`src/rtl/hem_mux_cfg_seq_pkg.sv`:
```
// Shared definitions for the hem mux configuration sequencer.
package hem_mux_cfg_seq_pkg;

  localparam int unsigned CFG_W         = 8;
  localparam int unsigned MUX_W         = 2;
  localparam int unsigned CFG_EN_BIT    = 7;
  localparam int unsigned CFG_SWEEP_BIT = 6;
  localparam int unsigned CFG_SEL_LSB   = 4;
  localparam int unsigned CFG_SEL_W     = 2;
  localparam int unsigned CFG_DWELL_LSB = 0;
  localparam int unsigned CFG_DWELL_W   = 4;

  localparam logic [MUX_W-1:0] MUX_OFF = 2'd3;

  typedef enum logic [1:0] {
    ST_IDLE   = 2'd0,
    ST_STATIC = 2'd1,
    ST_SWEEP  = 2'd2
  } state_e;

  typedef logic [CFG_W-1:0] cfg_word_t;

  typedef struct packed {
    state_e             state;
    logic [MUX_W-1:0]   mux;
  } target_t;

  // Dwell field of a config word.
  function automatic logic [CFG_DWELL_W-1:0] cfg_dwell(cfg_word_t w);
    return w[CFG_DWELL_LSB +: CFG_DWELL_W];
  endfunction

  // Controller state and mux value a freshly applied config word selects.
  function automatic target_t cfg_target(cfg_word_t w);
    target_t          t;
    logic [MUX_W-1:0] sel;
    sel     = w[CFG_SEL_LSB +: CFG_SEL_W];
    t.state = ST_IDLE;
    t.mux   = MUX_OFF;
    if (w[CFG_EN_BIT]) begin
      if (w[CFG_SWEEP_BIT]) begin
        t.state = ST_SWEEP;
        t.mux   = '0;
      end else if (sel != MUX_OFF) begin
        t.state = ST_STATIC;
        t.mux   = sel;
      end
    end
    return t;
  endfunction

endpackage

```
`src/rtl/hem_mux_cfg_seq_if.sv`:
```
// Scan chain and mux control signals of one taxel.
interface hem_mux_cfg_seq_if;
  import hem_mux_cfg_seq_pkg::*;

  logic             scan_en;
  logic             scan_in;
  logic             scan_out;
  logic             cfg_commit;
  logic [MUX_W-1:0] mux_config;
  logic             blank;
  logic             phase_strobe;

  modport master (
    output scan_en, scan_in, cfg_commit,
    input  scan_out, mux_config, blank, phase_strobe
  );

  modport slave (
    input  scan_en, scan_in, cfg_commit,
    output scan_out, mux_config, blank, phase_strobe
  );
endinterface

```
`src/rtl/hem_cfg_scan.sv`:
```
// Serial configuration shift register with shadow copy.
module hem_cfg_scan
  import hem_mux_cfg_seq_pkg::*;
(
  input  logic      clk,
  input  logic      rst,
  input  logic      scan_en,
  input  logic      scan_in,
  input  logic      cfg_commit,
  output cfg_word_t shift_q,
  output cfg_word_t shadow_q,
  output logic      scan_out
);

  // Shift MSB first; commit captures the word as it was before this cycle's shift.
  always_ff @(posedge clk) begin
    if (rst) begin
      shift_q  <= '0;
      shadow_q <= '0;
    end else begin
      if (scan_en) shift_q <= {shift_q[CFG_W-2:0], scan_in};
      if (cfg_commit) shadow_q <= shift_q;
    end
  end

  assign scan_out = shift_q[CFG_W-1];

endmodule

```
`src/rtl/hem_mux_cfg_seq.sv`:
```
// Hem source sequencer: static select or timed sweep, with strobe and blanking.
module hem_mux_cfg_seq
  import hem_mux_cfg_seq_pkg::*;
#(
  parameter int unsigned BLANK_CYC = 2
) (
  input  logic              clk,
  input  logic              rst,
  hem_mux_cfg_seq_if.slave  bus
);

  localparam int unsigned BLANK_W = 3;

  cfg_word_t shift_w;
  cfg_word_t shadow_w;
  logic      scan_out_w;

  hem_cfg_scan u_scan (
    .clk        (clk),
    .rst        (rst),
    .scan_en    (bus.scan_en),
    .scan_in    (bus.scan_in),
    .cfg_commit (bus.cfg_commit),
    .shift_q    (shift_w),
    .shadow_q   (shadow_w),
    .scan_out   (scan_out_w)
  );

  state_e                 state_q, state_d;
  logic [MUX_W-1:0]       mux_q, mux_d;
  logic [CFG_DWELL_W-1:0] dwell_cnt_q, dwell_cnt_d;
  cfg_word_t              act_q, act_d;
  logic                   pend_q, pend_d;
  logic [BLANK_W-1:0]     blank_cnt_q, blank_cnt_d;
  logic                   blank_q;
  logic                   strobe_q;

  target_t   tgt_w;
  target_t   tgt_p;
  cfg_word_t pend_word;
  logic      pend_eff;
  logic      boundary;

  // Next-state: commits, sweep stepping, pending hand-over and blank countdown.
  // The shadow always holds the latest commit, so it is the pending word.
  always_comb begin
    state_d     = state_q;
    mux_d       = mux_q;
    dwell_cnt_d = dwell_cnt_q;
    act_d       = act_q;
    pend_d      = 1'b0;
    blank_cnt_d = '0;
    pend_eff    = bus.cfg_commit ? (shift_w != act_q) : pend_q;
    pend_word   = bus.cfg_commit ? shift_w : shadow_w;
    tgt_w       = cfg_target(shift_w);
    tgt_p       = cfg_target(pend_word);
    boundary    = (dwell_cnt_q == cfg_dwell(act_q));

    if (bus.cfg_commit && !shift_w[CFG_EN_BIT]) begin
      state_d     = ST_IDLE;
      mux_d       = MUX_OFF;
      dwell_cnt_d = '0;
      act_d       = shift_w;
    end else begin
      case (state_q)
        ST_SWEEP: begin
          pend_d = pend_eff;
          if (boundary) begin
            dwell_cnt_d = '0;
            if (pend_eff) begin
              state_d = tgt_p.state;
              mux_d   = tgt_p.mux;
              act_d   = pend_word;
              pend_d  = 1'b0;
            end else begin
              mux_d = (mux_q == 2'd2) ? 2'd0 : mux_q + 2'd1;
            end
          end else begin
            dwell_cnt_d = dwell_cnt_q + 4'd1;
          end
        end
        default: begin
          if (bus.cfg_commit) begin
            state_d     = tgt_w.state;
            mux_d       = tgt_w.mux;
            dwell_cnt_d = '0;
            act_d       = shift_w;
          end
        end
      endcase
    end

    if (mux_d != mux_q) begin
      blank_cnt_d = BLANK_W'(BLANK_CYC);
    end else if (blank_cnt_q != '0) begin
      blank_cnt_d = blank_cnt_q - 3'd1;
    end
  end

  // State and output registers; reset drops everything without a strobe.
  always_ff @(posedge clk) begin
    if (rst) begin
      state_q     <= ST_IDLE;
      mux_q       <= MUX_OFF;
      dwell_cnt_q <= '0;
      act_q       <= '0;
      pend_q      <= 1'b0;
      blank_cnt_q <= '0;
      blank_q     <= 1'b0;
      strobe_q    <= 1'b0;
    end else begin
      state_q     <= state_d;
      mux_q       <= mux_d;
      dwell_cnt_q <= dwell_cnt_d;
      act_q       <= act_d;
      pend_q      <= pend_d;
      blank_cnt_q <= blank_cnt_d;
      blank_q     <= (blank_cnt_d != '0);
      strobe_q    <= (mux_d != mux_q);
    end
  end

  assign bus.mux_config   = mux_q;
  assign bus.blank        = blank_q;
  assign bus.phase_strobe = strobe_q;
  assign bus.scan_out     = scan_out_w;

endmodule

```
`src/flat_wrapper.sv`:
```
// flat-port wrapper written by rule: the top's interface ports become plain ports
module hem_mux_cfg_seq_flat import hem_mux_cfg_seq_pkg::*;
#(
  parameter int unsigned BLANK_CYC = 2
)
  (clk, rst, bus_scan_en, bus_scan_in, bus_cfg_commit, bus_scan_out, bus_mux_config, bus_blank, bus_phase_strobe);
  hem_mux_cfg_seq_if bus_i ();
  input  logic clk;
  input  logic rst;
  input wire logic [$bits(bus_i.scan_en)-1:0] bus_scan_en;
  input wire logic [$bits(bus_i.scan_in)-1:0] bus_scan_in;
  input wire logic [$bits(bus_i.cfg_commit)-1:0] bus_cfg_commit;
  output wire logic [$bits(bus_i.scan_out)-1:0] bus_scan_out;
  output wire logic [$bits(bus_i.mux_config)-1:0] bus_mux_config;
  output wire logic [$bits(bus_i.blank)-1:0] bus_blank;
  output wire logic [$bits(bus_i.phase_strobe)-1:0] bus_phase_strobe;
  assign bus_i.scan_en = bus_scan_en;
  assign bus_i.scan_in = bus_scan_in;
  assign bus_i.cfg_commit = bus_cfg_commit;
  assign bus_scan_out = bus_i.scan_out;
  assign bus_mux_config = bus_i.mux_config;
  assign bus_blank = bus_i.blank;
  assign bus_phase_strobe = bus_i.phase_strobe;
  hem_mux_cfg_seq #(.BLANK_CYC(BLANK_CYC)) u_core (.clk(clk), .rst(rst), .bus(bus_i));
endmodule
```
`config.mk`:
```
export PLATFORM = asap7
export DESIGN_NAME = hem_mux_cfg_seq_flat
export DESIGN_NICKNAME = d
export VERILOG_FILES = /design/src/rtl/hem_mux_cfg_seq_pkg.sv /design/src/rtl/hem_mux_cfg_seq_if.sv /design/src/rtl/hem_cfg_scan.sv /design/src/rtl/hem_mux_cfg_seq.sv /design/src/flat_wrapper.sv
export SDC_FILE = /design/constraint.sdc
export NUM_CORES = 1
export LEC_CHECK = 0
export ABC_AREA = 1
export BUFFER_PORTS_ARGS = -buffer_cell BUFx2_ASAP7_75t_R
export CAP_MARGIN = 20
export CORE_UTILIZATION = 40
export CORNER = TC
export CTS_BUF_LIST = BUFx8_ASAP7_75t_R
export DETAILED_ROUTE_END_ITERATION = 10
export PLACE_DENSITY = 0.55
export SYNTH_ARGS = -nofsm -noshare
export SYNTH_HDL_FRONTEND = slang
export SYNTH_SLANG_ARGS = --single-unit
export TNS_END_PERCENT = 20
```
`constraint.sdc`:
```
# times in ps, capacitances in fF
create_clock -name clk -period 765 [get_ports clk]
set_clock_uncertainty 15 [all_clocks]
set_input_delay 114.75 -clock clk [delete_from_list [all_inputs] [get_ports clk]]
set_output_delay 114.75 -clock clk [all_outputs]
set_load 2 [all_outputs]
```
==> results of run 1 <==
## cells in the mapped netlist (4+ instances only)
library cell / number
OA21x2: 10
INVx1: 26
XOR2x2: 15
BUFx2: 6
AOI21x1: 8
AND2x4: 4
OAI21x1: 7
AND2x2: 14
AO32x1: 5
NOR2x1: 17
AO21x1: 15
DFFHQNx1: 38
NOR2x2: 7
NAND2x1: 27
OA211x2: 19
## power groups by stage
stage / clock [mW] / combinational, mW / sequential [mW]
6_report: 0.0487 / 0.0342 / 0.0687
3_5_place_dp: 0 / 0.0345 / 0.0707
5_1_grt: 0.0510 / 0.0362 / 0.0690
2_1_floorplan: 0 / 0.0320 / 0.0699
4_1_cts: 0.0494 / 0.0346 / 0.0688
3_3_place_gp: 0 / 0.0344 / 0.0707
## flip-flops by register name, indices dropped and copies added (netlist names)
name and count:
u_core.dwell_cnt_q 4, u_core.bus.mux_config 2, u_core.u_scan.shadow_q 8, u_core.bus.blank 1, u_core.state_q 2, u_core.u_scan.shift_q 8, u_core.pend_q 1, u_core.bus.phase_strobe 1
u_core.act_q 8, u_core.blank_cnt_q 3
## metrics by stage
stage,util,std cells
after CTS,0.4560,301
final,0.4560,301
after global placement,0.4395,293
after floorplan,-,230
after detailed placement,0.4395,293
after global routing,0.4560,301
## worst reg2reg max path, delay by kind of cell (launching register included)
family	cells	stage delay [ps]
AND/OR/NAND/NOR	5	92
flip-flops	1	75
AO/OA/AOI/OAI	3	61
XOR/XNOR	2	80
## cell families (layout without fill, tap and decap cells)
family	Yosys count	count (layout)	share of synthesized area
AOI/OAI and AO/OA	64	64	0.2281
buffers and inverters	34	43	0.06573
DFF	38	38	0.3673
and+or+nand+nor	79	79	0.2591
xor gates and xnor gates	15	15	0.07975
## placed cells by master (no fill, tap or decap), types with 5 or more instances in the layout
cell type / instances
BUFx8: 6
OA21x2: 10
AOI21x1: 8
AO32x1: 5
OA211x2: 19
DFFHQNx1: 38
AO21x1: 15
INVx1: 26
NAND2x1: 27
BUFx2: 9
XOR2x2: 15
OAI21x1: 7
NOR2x1: 17
AND2x2: 14
NOR2x2: 7
## layer usage
layer  global-route usage  part of all wire  wire length [µm]
M4                0.01767             0.028                14
M6                      0                 0                 0
M2                 0.1413              0.46               230
M3                 0.1067              0.49               242
M5                0.01575             0.020                10
M7                      0                 0                 0
## cell type report
type,instances,share of cell area
timing repair buffer,9,0.01989
tap,62,0.05482
clock buffer,6,0.03183
multi-input combinational,158,0.5186
sequential,38,0.3360
inverter,26,0.03448
clock inverter,2,0.004421
## worst min path at each step
stage                     slack [ps]                              endpoint                                  from  cells past startpoint
final                             54  u_core.u_scan.shadow_q[1]$_SDFF_PP0_  u_core.u_scan.shadow_q[1]$_SDFF_PP0_                      2
after detailed placement          54  u_core.u_scan.shadow_q[3]$_SDFF_PP0_  u_core.u_scan.shadow_q[3]$_SDFF_PP0_                      2
after floorplan                   49  u_core.u_scan.shadow_q[1]$_SDFF_PP0_  u_core.u_scan.shadow_q[1]$_SDFF_PP0_                      2
after CTS                         54  u_core.u_scan.shadow_q[3]$_SDFF_PP0_  u_core.u_scan.shadow_q[3]$_SDFF_PP0_                      2
after global routing              56  u_core.u_scan.shadow_q[3]$_SDFF_PP0_  u_core.u_scan.shadow_q[3]$_SDFF_PP0_                      2
after global placement            55  u_core.u_scan.shadow_q[3]$_SDFF_PP0_  u_core.u_scan.shadow_q[3]$_SDFF_PP0_                      2
==> results.json, run 1 <==
{
  "dpl-instance-area_um2": 31.78,
  "cap_violations": 0,
  "crit_fanout": 15,
  "synth_top_area_frac": 0.3673,
  "cp.depth": 9,
  "cp_num_buf_inv": 2,
  "reg2reg_depth": 10,
  "slew_headroom": 0.5397,
  "viasPerCell": 5.944,
  "final-seq-area_um2": 11.08,
  "drt_iter0_drc": 39,
  "startpoint_type": "input pin",
  "p_leak_nw": 26.80,
  "grt.total_usage": 0.05766,
  "pwr-share-comb": 0.226,
  "tightest_slew_ps": 147.3,
  "crit-reg2reg-launch": "u_core.u_scan.shift_q[5]$_SDFFE_PP0P_",
  "setup_slack_ps": 404.6,
  "insertion_delay_ps": 49,
  "numCtsBuffers": 5,
  "path_delay_family": "compound AO/OA/AOI/OAI gates",
  "dr.pass1.iters": 3,
  "hold_class": "flip-flop to flip-flop",
  "max_stage_delay_ps": 46,
  "vias": 1789,
  "cts_resized": 0,
  "pin_count": 10,
  "grt_overflow": 0,
  "p_clk_frac": 0.321,
  "p_per_area_nw_per_um2": 4599,
  "crit_path_top_delay_cell": "INVx1",
  "crit_start": "bus_cfg_commit",
  "stdcell_area_um2": 32.98,
  "multiInputGateArea_um2": 17.10,
  "fillCellCount": 376,
  "die_h_um": 10.68,
  "grt_setup_unrepaired": "no",
  "cts_root_buf": "BUFx8",
  "hold_viol": 0,
  "clock_sink_count": 38,
  "die-width_um": 10.68,
  "synth_cell_types": 22,
  "synthTopCellsByArea": "DFFHQNx1 (37%), XOR2x2 (8.0%), NAND2x1 (7.8%)",
  "diodes": 0,
  "drive_gt1_frac": 0.3766,
  "fin_tns_setup_ps": 0,
  "rrSetupSlack_ps": 431,
  "clockBufferDepth": 2,
  "p_int_mw": 0.1082,
  "cpMostUsedCell": "AOI21x1",
  "fp.coreArea_um2": 72.32,
  "grt_pass1_wl_um": 817,
  "path_clk_slew_ps": 17,
  "grt_pass1_vias": 1703,
  "syn_area_per_cell_um2": 0.1312,
  "post-route-period-util": 0.4711,
  "path_class": "input pin to flip-flop",
  "fmax_mhz": 2775,
  "yosysSeqAreaShare": 0.3673,
  "finalPower_mw": 0.1517,
  "async_flop_share": 0,
  "cts_setup_buffers": 0,
  "routed_wl_um": 498,
  "r2r_end": "u_core.blank_cnt_q[0]$_SDFF_PP0_",
  "start_util": 0.4171,
  "worstPathRequired_ps": 787,
  "place_ws_ps": 351.6,
  "yosys_register_bits": 38,
  "h-tree-depth": 2,
  "fin_crit_ps": 360.4,
  "nNetsFinal": 243,
  "hold_buffers": 0,
  "place_congestion": 0.5131,
  "netlist_instances": 230,
  "crit_path_end": "u_core.blank_cnt_q[0]$_SDFF_PP0_",
  "synth_top_flop_cell": "DFFHQNx1",
  "antenna_left": 0,
  "p_switching_mw": 0.04345,
  "ys_warn_count": 1,
  "ir_worst_vdd_mv": 1.198,
  "dieArea_um2": 114.1,
  "dp_hpwl_um": 379.3,
  "synthesis.nets": 235,
  "io_buffers": 9,
  "synth_area_leader_cell": "DFFHQNx1",
  "cts_tree": "done",
  "setup_viol": 0,
  "hold_ws_ps": 53.61,
  "critPathCaptureType": "flip-flop",
  "grt_start_max_net_pins": 24,
  "wire_per_inst_um": 1.654,
  "outcome": "complete, no violations",
  "drc": 0,
  "fp-row-count": 31,
  "slew_violations": 0,
  "power_frac_seq": 0.453,
  "crit_arrival_ps": 382,
  "worstPathCellList": "BUFx2 > INVx1 > AO21x1 > OA21x2 > AOI21x1 > AOI21x1 > XOR2x2 > NOR2x2 > AND2x4",
  "synth_area_um2": 30.17,
  "synthToLayoutAreaGrowth_pct": 9.328,
  "p_sw_frac": 0.2865
}
Note: power is estimated with default switching activity, not from simulation.
==> run 2: changes to the inputs <==
--- a/config.mk
+++ b/config.mk
@@ -12,7 +12,7 @@
 export CORNER = TC
 export CTS_BUF_LIST = BUFx8_ASAP7_75t_R
 export DETAILED_ROUTE_END_ITERATION = 10
-export PLACE_DENSITY = 0.55
+export PLACE_DENSITY = 0.57
 export SYNTH_ARGS = -nofsm -noshare
 export SYNTH_HDL_FRONTEND = slang
 export SYNTH_SLANG_ARGS = --single-unit
==> constraint.sdc (replaced) <==
# times in ps, capacitances in fF
create_clock -name clk -period 330 [get_ports clk]
set_clock_uncertainty 15 [all_clocks]
set_input_delay 49.5 -clock clk [delete_from_list [all_inputs] [get_ports clk]]
set_output_delay 49.5 -clock clk [all_outputs]
set_load 2 [all_outputs]
==> run 2 against run 1 <==
- cell count is 5.3% higher
- setup slack lost 390 ps
- register-to-register slack lost 420 ps
- via count grew 6.0%
- combinational power rose to 2.5 times the previous value
- die area did not move
- count of clock-buffer cells in the layout did not move
- flip-flop and latch count is the same
- worst hold slack got worse by 32 ps
- sequential share of layout area shrank 1.3 points
==> results.json, run 2 (synthesized netlist as in run 1, its figures left out) <==
{
  "wl_m3_um": 236,
  "hold_class": "input pin to flip-flop",
  "startpoint_type": "flip-flop",
  "grt.busiest_layer": "M2",
  "pin_count": 10,
  "clockBufferDepth": 2,
  "cts_root_buf": "BUFx8",
  "viasPerCell": 5.981,
  "cts_tree": "done",
  "p_leak_nw": 28.90,
  "antenna_left": 0,
  "post-route-period-util": 0.9629,
  "fin_tns_setup_ps": 0,
  "grt_start_max_net_pins": 23,
  "drive_gt1_frac": 0.4118,
  "drc": 0,
  "grt.total_usage": 0.05835,
  "ir_worst_vdd_mv": 2.638,
  "routed_wl_um": 500,
  "cpMostUsedCell": "NOR2x2",
  "grt_pass1_wl_um": 817,
  "fp-row-count": 31,
  "largest_registers": "u_core.act_q: 8 flops, u_core.u_scan.shadow_q: 8 flops, u_core.u_scan.shift_q: 8 flops",
  "h-tree-depth": 2,
  "m3_usage": 0.1114,
  "io_buffers": 9,
  "diodes": 0,
  "hold_viol": 0,
  "worstPathRequired_ps": 351,
  "clock_sink_count": 38,
  "outcome": "complete, no violations",
  "start_util": 0.4171,
  "dr.pass1.iters": 3,
  "vias": 1896,
  "hold_buffers": 0,
  "placed_cells": 309,
  "p_per_area_nw_per_um2": 10290,
  "fillCellCount": 404,
  "final_common_cell": "DFFHQNx1",
  "cts_setup_buffers": 0,
  "wl_m2_um": 229,
  "m4_length_um": 20,
  "multiInputGateArea_um2": 17.10,
  "dieArea_um2": 114.1,
  "critPathCaptureType": "flip-flop",
  "setup_viol": 0,
  "slew_headroom": 0.7864,
  "dpl-instance-area_um2": 33.18,
  "worstPathCellList": "XOR2x2 > NOR2x2 > NAND2x2 > AND2x4 > NOR2x2 > OAI21x1 > AOI21x1 > XOR2x2 > NOR2x2 > AND2x4",
  "crit_path_top_delay_cell": "DFFHQNx1",
  "max_stage_delay_ps": 64,
  "die-width_um": 10.68,
  "setup_slack_ps": 12.26,
  "hold_ws_ps": 21.57,
  "use_m2": 0.1358,
  "final_cells": 317,
  "grt_setup_unrepaired": "no",
  "final_cell_mix": "DFFHQNx1 (38), INVx1 (27), NAND2x1 (27)",
  "die_h_um": 10.68,
  "slew_violations": 0,
  "crit_fanout": 5,
  "drt_iter0_drc": 16,
  "path_clk_slew_ps": 16,
  "finalPower_mw": 0.3535,
  "tightest_slew_ps": 68.35,
  "fmax_mhz": 3147,
  "stdcell_area_um2": 34.34,
  "fp.coreArea_um2": 72.32,
  "m4_usage": 0.01551,
  "place_congestion": 0.5152,
  "place_ws_ps": 12.11,
  "final-seq-area_um2": 11.08,
  "nNetsFinal": 259,
  "insertion_delay_ps": 48,
  "fin_crit_ps": 317.7,
  "grt_pass1_vias": 1782,
  "cap_violations": 0,
  "dp_hpwl_um": 380.4,
  "wire_per_inst_um": 1.577,
  "grt_overflow": 0,
  "synthToLayoutAreaGrowth_pct": 13.82,
  "crit_arrival_ps": 339,
  "path_class": "flip-flop to flip-flop",
  "cts_resized": 0,
  "fin_util": 0.4748,
  "numCtsBuffers": 5
}
[run 2: changes by cell type in the layout (fill, tap and decap cells not counted)]
cell   previous run  this run
BUFx3             0        16
INVx1            26        27
INVx4             1         0
[run 2: worst max-delay path: cells and delay by family (launching register included)]
kind	cells	cell delay, ps
XOR/XNOR	2	77
flip-flops	1	64
AO/OA/AOI/OAI	2	34
AND/OR/NAND/NOR	6	115
[run 2: metal layers]
layer / vias to the layer above / part of all wire
M7: - / 0
M3: 58 / 0.47
M5: 0 / 0.028
M2: 1023 / 0.46
M6: 0 / 0
M4: 13 / 0.040
M1: 802 / -
[run 2: power by group]
group          switching [mW]  internal (mW)
logic                  0.0453         0.0417
clock network          0.0464         0.0630
registers             0.00752          0.150
total                  0.0992          0.254
[run 2: layout make-up]
cell class,instances,area share
clock buffers,6,0.03057
clock inverters,2,0.002972
inverters,26,0.03312
multi-input cells,158,0.4981
flip-flops and latches,38,0.3227
well taps,62,0.05265
repair buffers,25,0.05987
[run 2: final timing paths]
| kind | startpoint | endpoint | slack (ps) | cells past startpoint |
|---|---|---|---|---|
| hold / removal | rst | u_core.bus.blank$_SDFF_PP0_ | 22 | 2 |
| setup reg to reg | u_core.act_q[2]$_SDFFE_PP0P_ | u_core.blank_cnt_q[0]$_SDFF_PP0_ | 12 | 10 |
| setup / recovery | u_core.act_q[2]$_SDFFE_PP0P_ | u_core.blank_cnt_q[0]$_SDFF_PP0_ | 12 | 10 |
| hold reg to reg | u_core.u_scan.shadow_q[2]$_SDFF_PP0_ | u_core.u_scan.shadow_q[2]$_SDFF_PP0_ | 51 | 2 |
==> run 3: changes to the inputs <==
--- a/config.mk
+++ b/config.mk
@@ -5,7 +5,6 @@
 export SDC_FILE = /design/constraint.sdc
 export NUM_CORES = 1
 export LEC_CHECK = 0
-export ABC_AREA = 1
 export BUFFER_PORTS_ARGS = -buffer_cell BUFx2_ASAP7_75t_R
 export CAP_MARGIN = 20
 export CORE_UTILIZATION = 40
==> run 3 against run 2 <==
- via count increased by 28%
- global-route usage increased by 0.79 points
- sequential share of layout area fell by 3.8 points
- synthesized cell count increased by 7.8%
- register-to-register slack worse by 19 ps
- worst hold slack worse by 2.7 ps
- the flow now finishes with violations (negative setup slack)
- non-clock buffer count increased by 31
- sequential power about the same
- wire length is 28% higher
- highest routed layer unchanged
- flip-flop and latch count unchanged
==> results.json, run 3 <==
{
  "drt_iter0_drc": 29,
  "grt_setup_unrepaired": "yes",
  "fin_crit_ps": 337.2,
  "ir_worst_vdd_mv": 2.528,
  "netlist_instances": 248,
  "grt_overflow": 0,
  "hold_ws_ps": 18.90,
  "viasPerCell": 6.708,
  "cts_tree": "done",
  "fp.coreArea_um2": 76.98,
  "post-route-period-util": 1.022,
  "insertion_delay_ps": 47,
  "synth_area_leader_cell": "DFFHQNx1",
  "placed_cells": 350,
  "start_util": 0.4178,
  "synthToLayoutAreaGrowth_pct": 21.22,
  "p_switching_mw": 0.09822,
  "numCtsBuffers": 5,
  "pwr-share-comb": 0.279,
  "grt_start_max_net_pins": 16,
  "drive_gt1_frac": 0.4415,
  "critPathCaptureType": "flip-flop",
  "startpoint_type": "flip-flop",
  "path_clk_slew_ps": 15,
  "cts_root_buf": "BUFx8",
  "dr.pass1.iters": 2,
  "worstPathRequired_ps": 359,
  "synth.most_common_cell": "DFFHQNx1",
  "die_h_um": 10.97,
  "clock_sink_count": 38,
  "diodes": 0,
  "clockBufferDepth": 2,
  "crit_fanout": 8,
  "wire_per_inst_um": 1.760,
  "routed_wl_um": 639,
  "final_cells": 363,
  "ys_warn_count": 1,
  "p_per_area_nw_per_um2": 8992,
  "tightest_slew_ps": 68.45,
  "drc": 0,
  "setup_slack_ps": -7.240,
  "hold_viol": 0,
  "synthTopCellsByArea": "DFFHQNx1 (34%), OA211x2 (11%), NAND2x1 (6.8%)",
  "hold_buffers": 0,
  "grt.total_usage": 0.06625,
  "fmax_mhz": 2965,
  "p_int_mw": 0.2523,
  "nNetsFinal": 304,
  "p_clk_frac": 0.280,
  "synth_top_area_frac": 0.3445,
  "synth_top_cells_by_count": "DFFHQNx1 (38), OA211x2 (29), INVx1 (27), NAND2x1 (25), AO21x1 (16)",
  "violations": "negative setup slack",
  "syn_area_per_cell_um2": 0.1297,
  "setup_viol": 5,
  "synth_area_um2": 32.16,
  "crit_arrival_ps": 366,
  "final_cell_mix": "BUFx3 (44), DFFHQNx1 (38), INVx1 (29), OA211x2 (29), NAND2x1 (24)",
  "die-width_um": 10.97,
  "place_congestion": 0.5164,
  "antenna_left": 0,
  "synth_top_flop_cell": "DFFHQNx1",
  "fp-row-count": 32,
  "io_buffers": 9,
  "path_class": "flip-flop to flip-flop",
  "synth_cell_types": 34,
  "p_sw_frac": 0.2802,
  "h-tree-depth": 2,
  "pin_count": 10,
  "yosys_register_bits": 38,
  "largest_registers": "u_core.act_q: 8 flops, u_core.u_scan.shadow_q: 8 flops, u_core.u_scan.shift_q: 8 flops",
  "hold_class": "input pin to flip-flop",
  "dieArea_um2": 120.3,
  "slew_headroom": 0.7861,
  "final_common_cell": "BUFx3",
  "grt_pass1_vias": 2226,
  "p_leak_nw": 33.51,
  "cap_violations": 0,
  "dp_hpwl_um": 482.9,
  "synthesis.nets": 253,
  "power_frac_seq": 0.441,
  "async_flop_share": 0,
  "slew_violations": 0,
  "place_ws_ps": -9.790,
  "yosysSeqAreaShare": 0.3445,
  "finalPower_mw": 0.3506,
  "fillCellCount": 414,
  "grt_pass1_wl_mm": 1.039,
  "outcome": "finished, violations left",
  "vias": 2435
}
-- run 3: area by class of cell --
type	count	area, µm²	area share
clock buffers	5	0.8748	0.02244
clock inverters	2	0.08748	0.002244
inverters	28	1.254	0.03216
multi-input cells	170	18.91	0.4850
flip-flops and latches	38	11.08	0.2842
well taps	64	1.866	0.04787
repair buffers	56	4.913	0.1260
-- run 3: timing repair --
item                                    CTS  global route
endpoints found under the setup margin   13            13
gates cloned                              0             0
hold endpoints to repair                  0             0
pin swaps                                 2             9
resized for setup                         3             1
setup buffers                             5             1
-- run 3: metrics by stage --
| stage | cell area, µm² | utilization | setup TNS (ps) |
|---|---|---|---|
| 2_1_floorplan | 32.16 | - | -60.08 |
| 3_3_place_gp | 37.30 | 0.4845 | -98.77 |
| 3_5_place_dp | 37.30 | 0.4845 | -96.90 |
| 4_1_cts | 38.87 | 0.5049 | -22.04 |
| 5_1_grt | 38.99 | 0.5064 | -84.55 |
| 6_report | 38.99 | 0.5064 | -25.22 |
-- run 3: power by group through the flow --
stage	Combinational, mW	Clock, mW	Sequential, mW
after floorplan	0.0682	0	0.160
after detailed placement	0.0939	0	0.159
after global routing	0.102	0.103	0.155
final	0.0977	0.0983	0.155
after global placement	0.0941	0	0.159
after CTS	0.0973	0.0994	0.155
-- run 3: cells by family (layout without fill, tap and decap cells) --
logic type	count (synthesis)	in the layout	share of synthesized area
xor+xnor	9	9	0.04488
simple gates	72	72	0.2049
buf+inv	40	91	0.07117
compound gates	89	89	0.3345
flops	38	38	0.3445
-- run 3: layer usage --
metal / global-route usage / wire, µm
M7: 0 / 0
M6: 0 / 0
M5: 0.01898 / 13
M4: 0.01429 / 31
M3: 0.1314 / 305
M2: 0.1556 / 288
-- run 3: final timing paths --
check,startpoint,endpoint,slack [ps],cells after the start
max,u_core.u_scan.shift_q[4]$_SDFFE_PP0P_,u_core.bus.blank$_SDFF_PP0_,-7,8
min,bus_scan_in,u_core.u_scan.shift_q[0]$_SDFFE_PP0P_,19,2
max reg2reg,u_core.u_scan.shift_q[4]$_SDFFE_PP0P_,u_core.bus.blank$_SDFF_PP0_,-7,8
min reg2reg,u_core.act_q[6]$_SDFFE_PP0P_,u_core.act_q[6]$_SDFFE_PP0P_,47,1
-- run 3: worst max-delay path, stage by stage (launching register included) --
cell and delay (ps):
DFFHQNx1 62, INVx1 15, AO22x1 27, OR5x1 52, BUFx6f 24, OA22x2 26
AO32x1 30, OR4x2 52, OA21x2 29
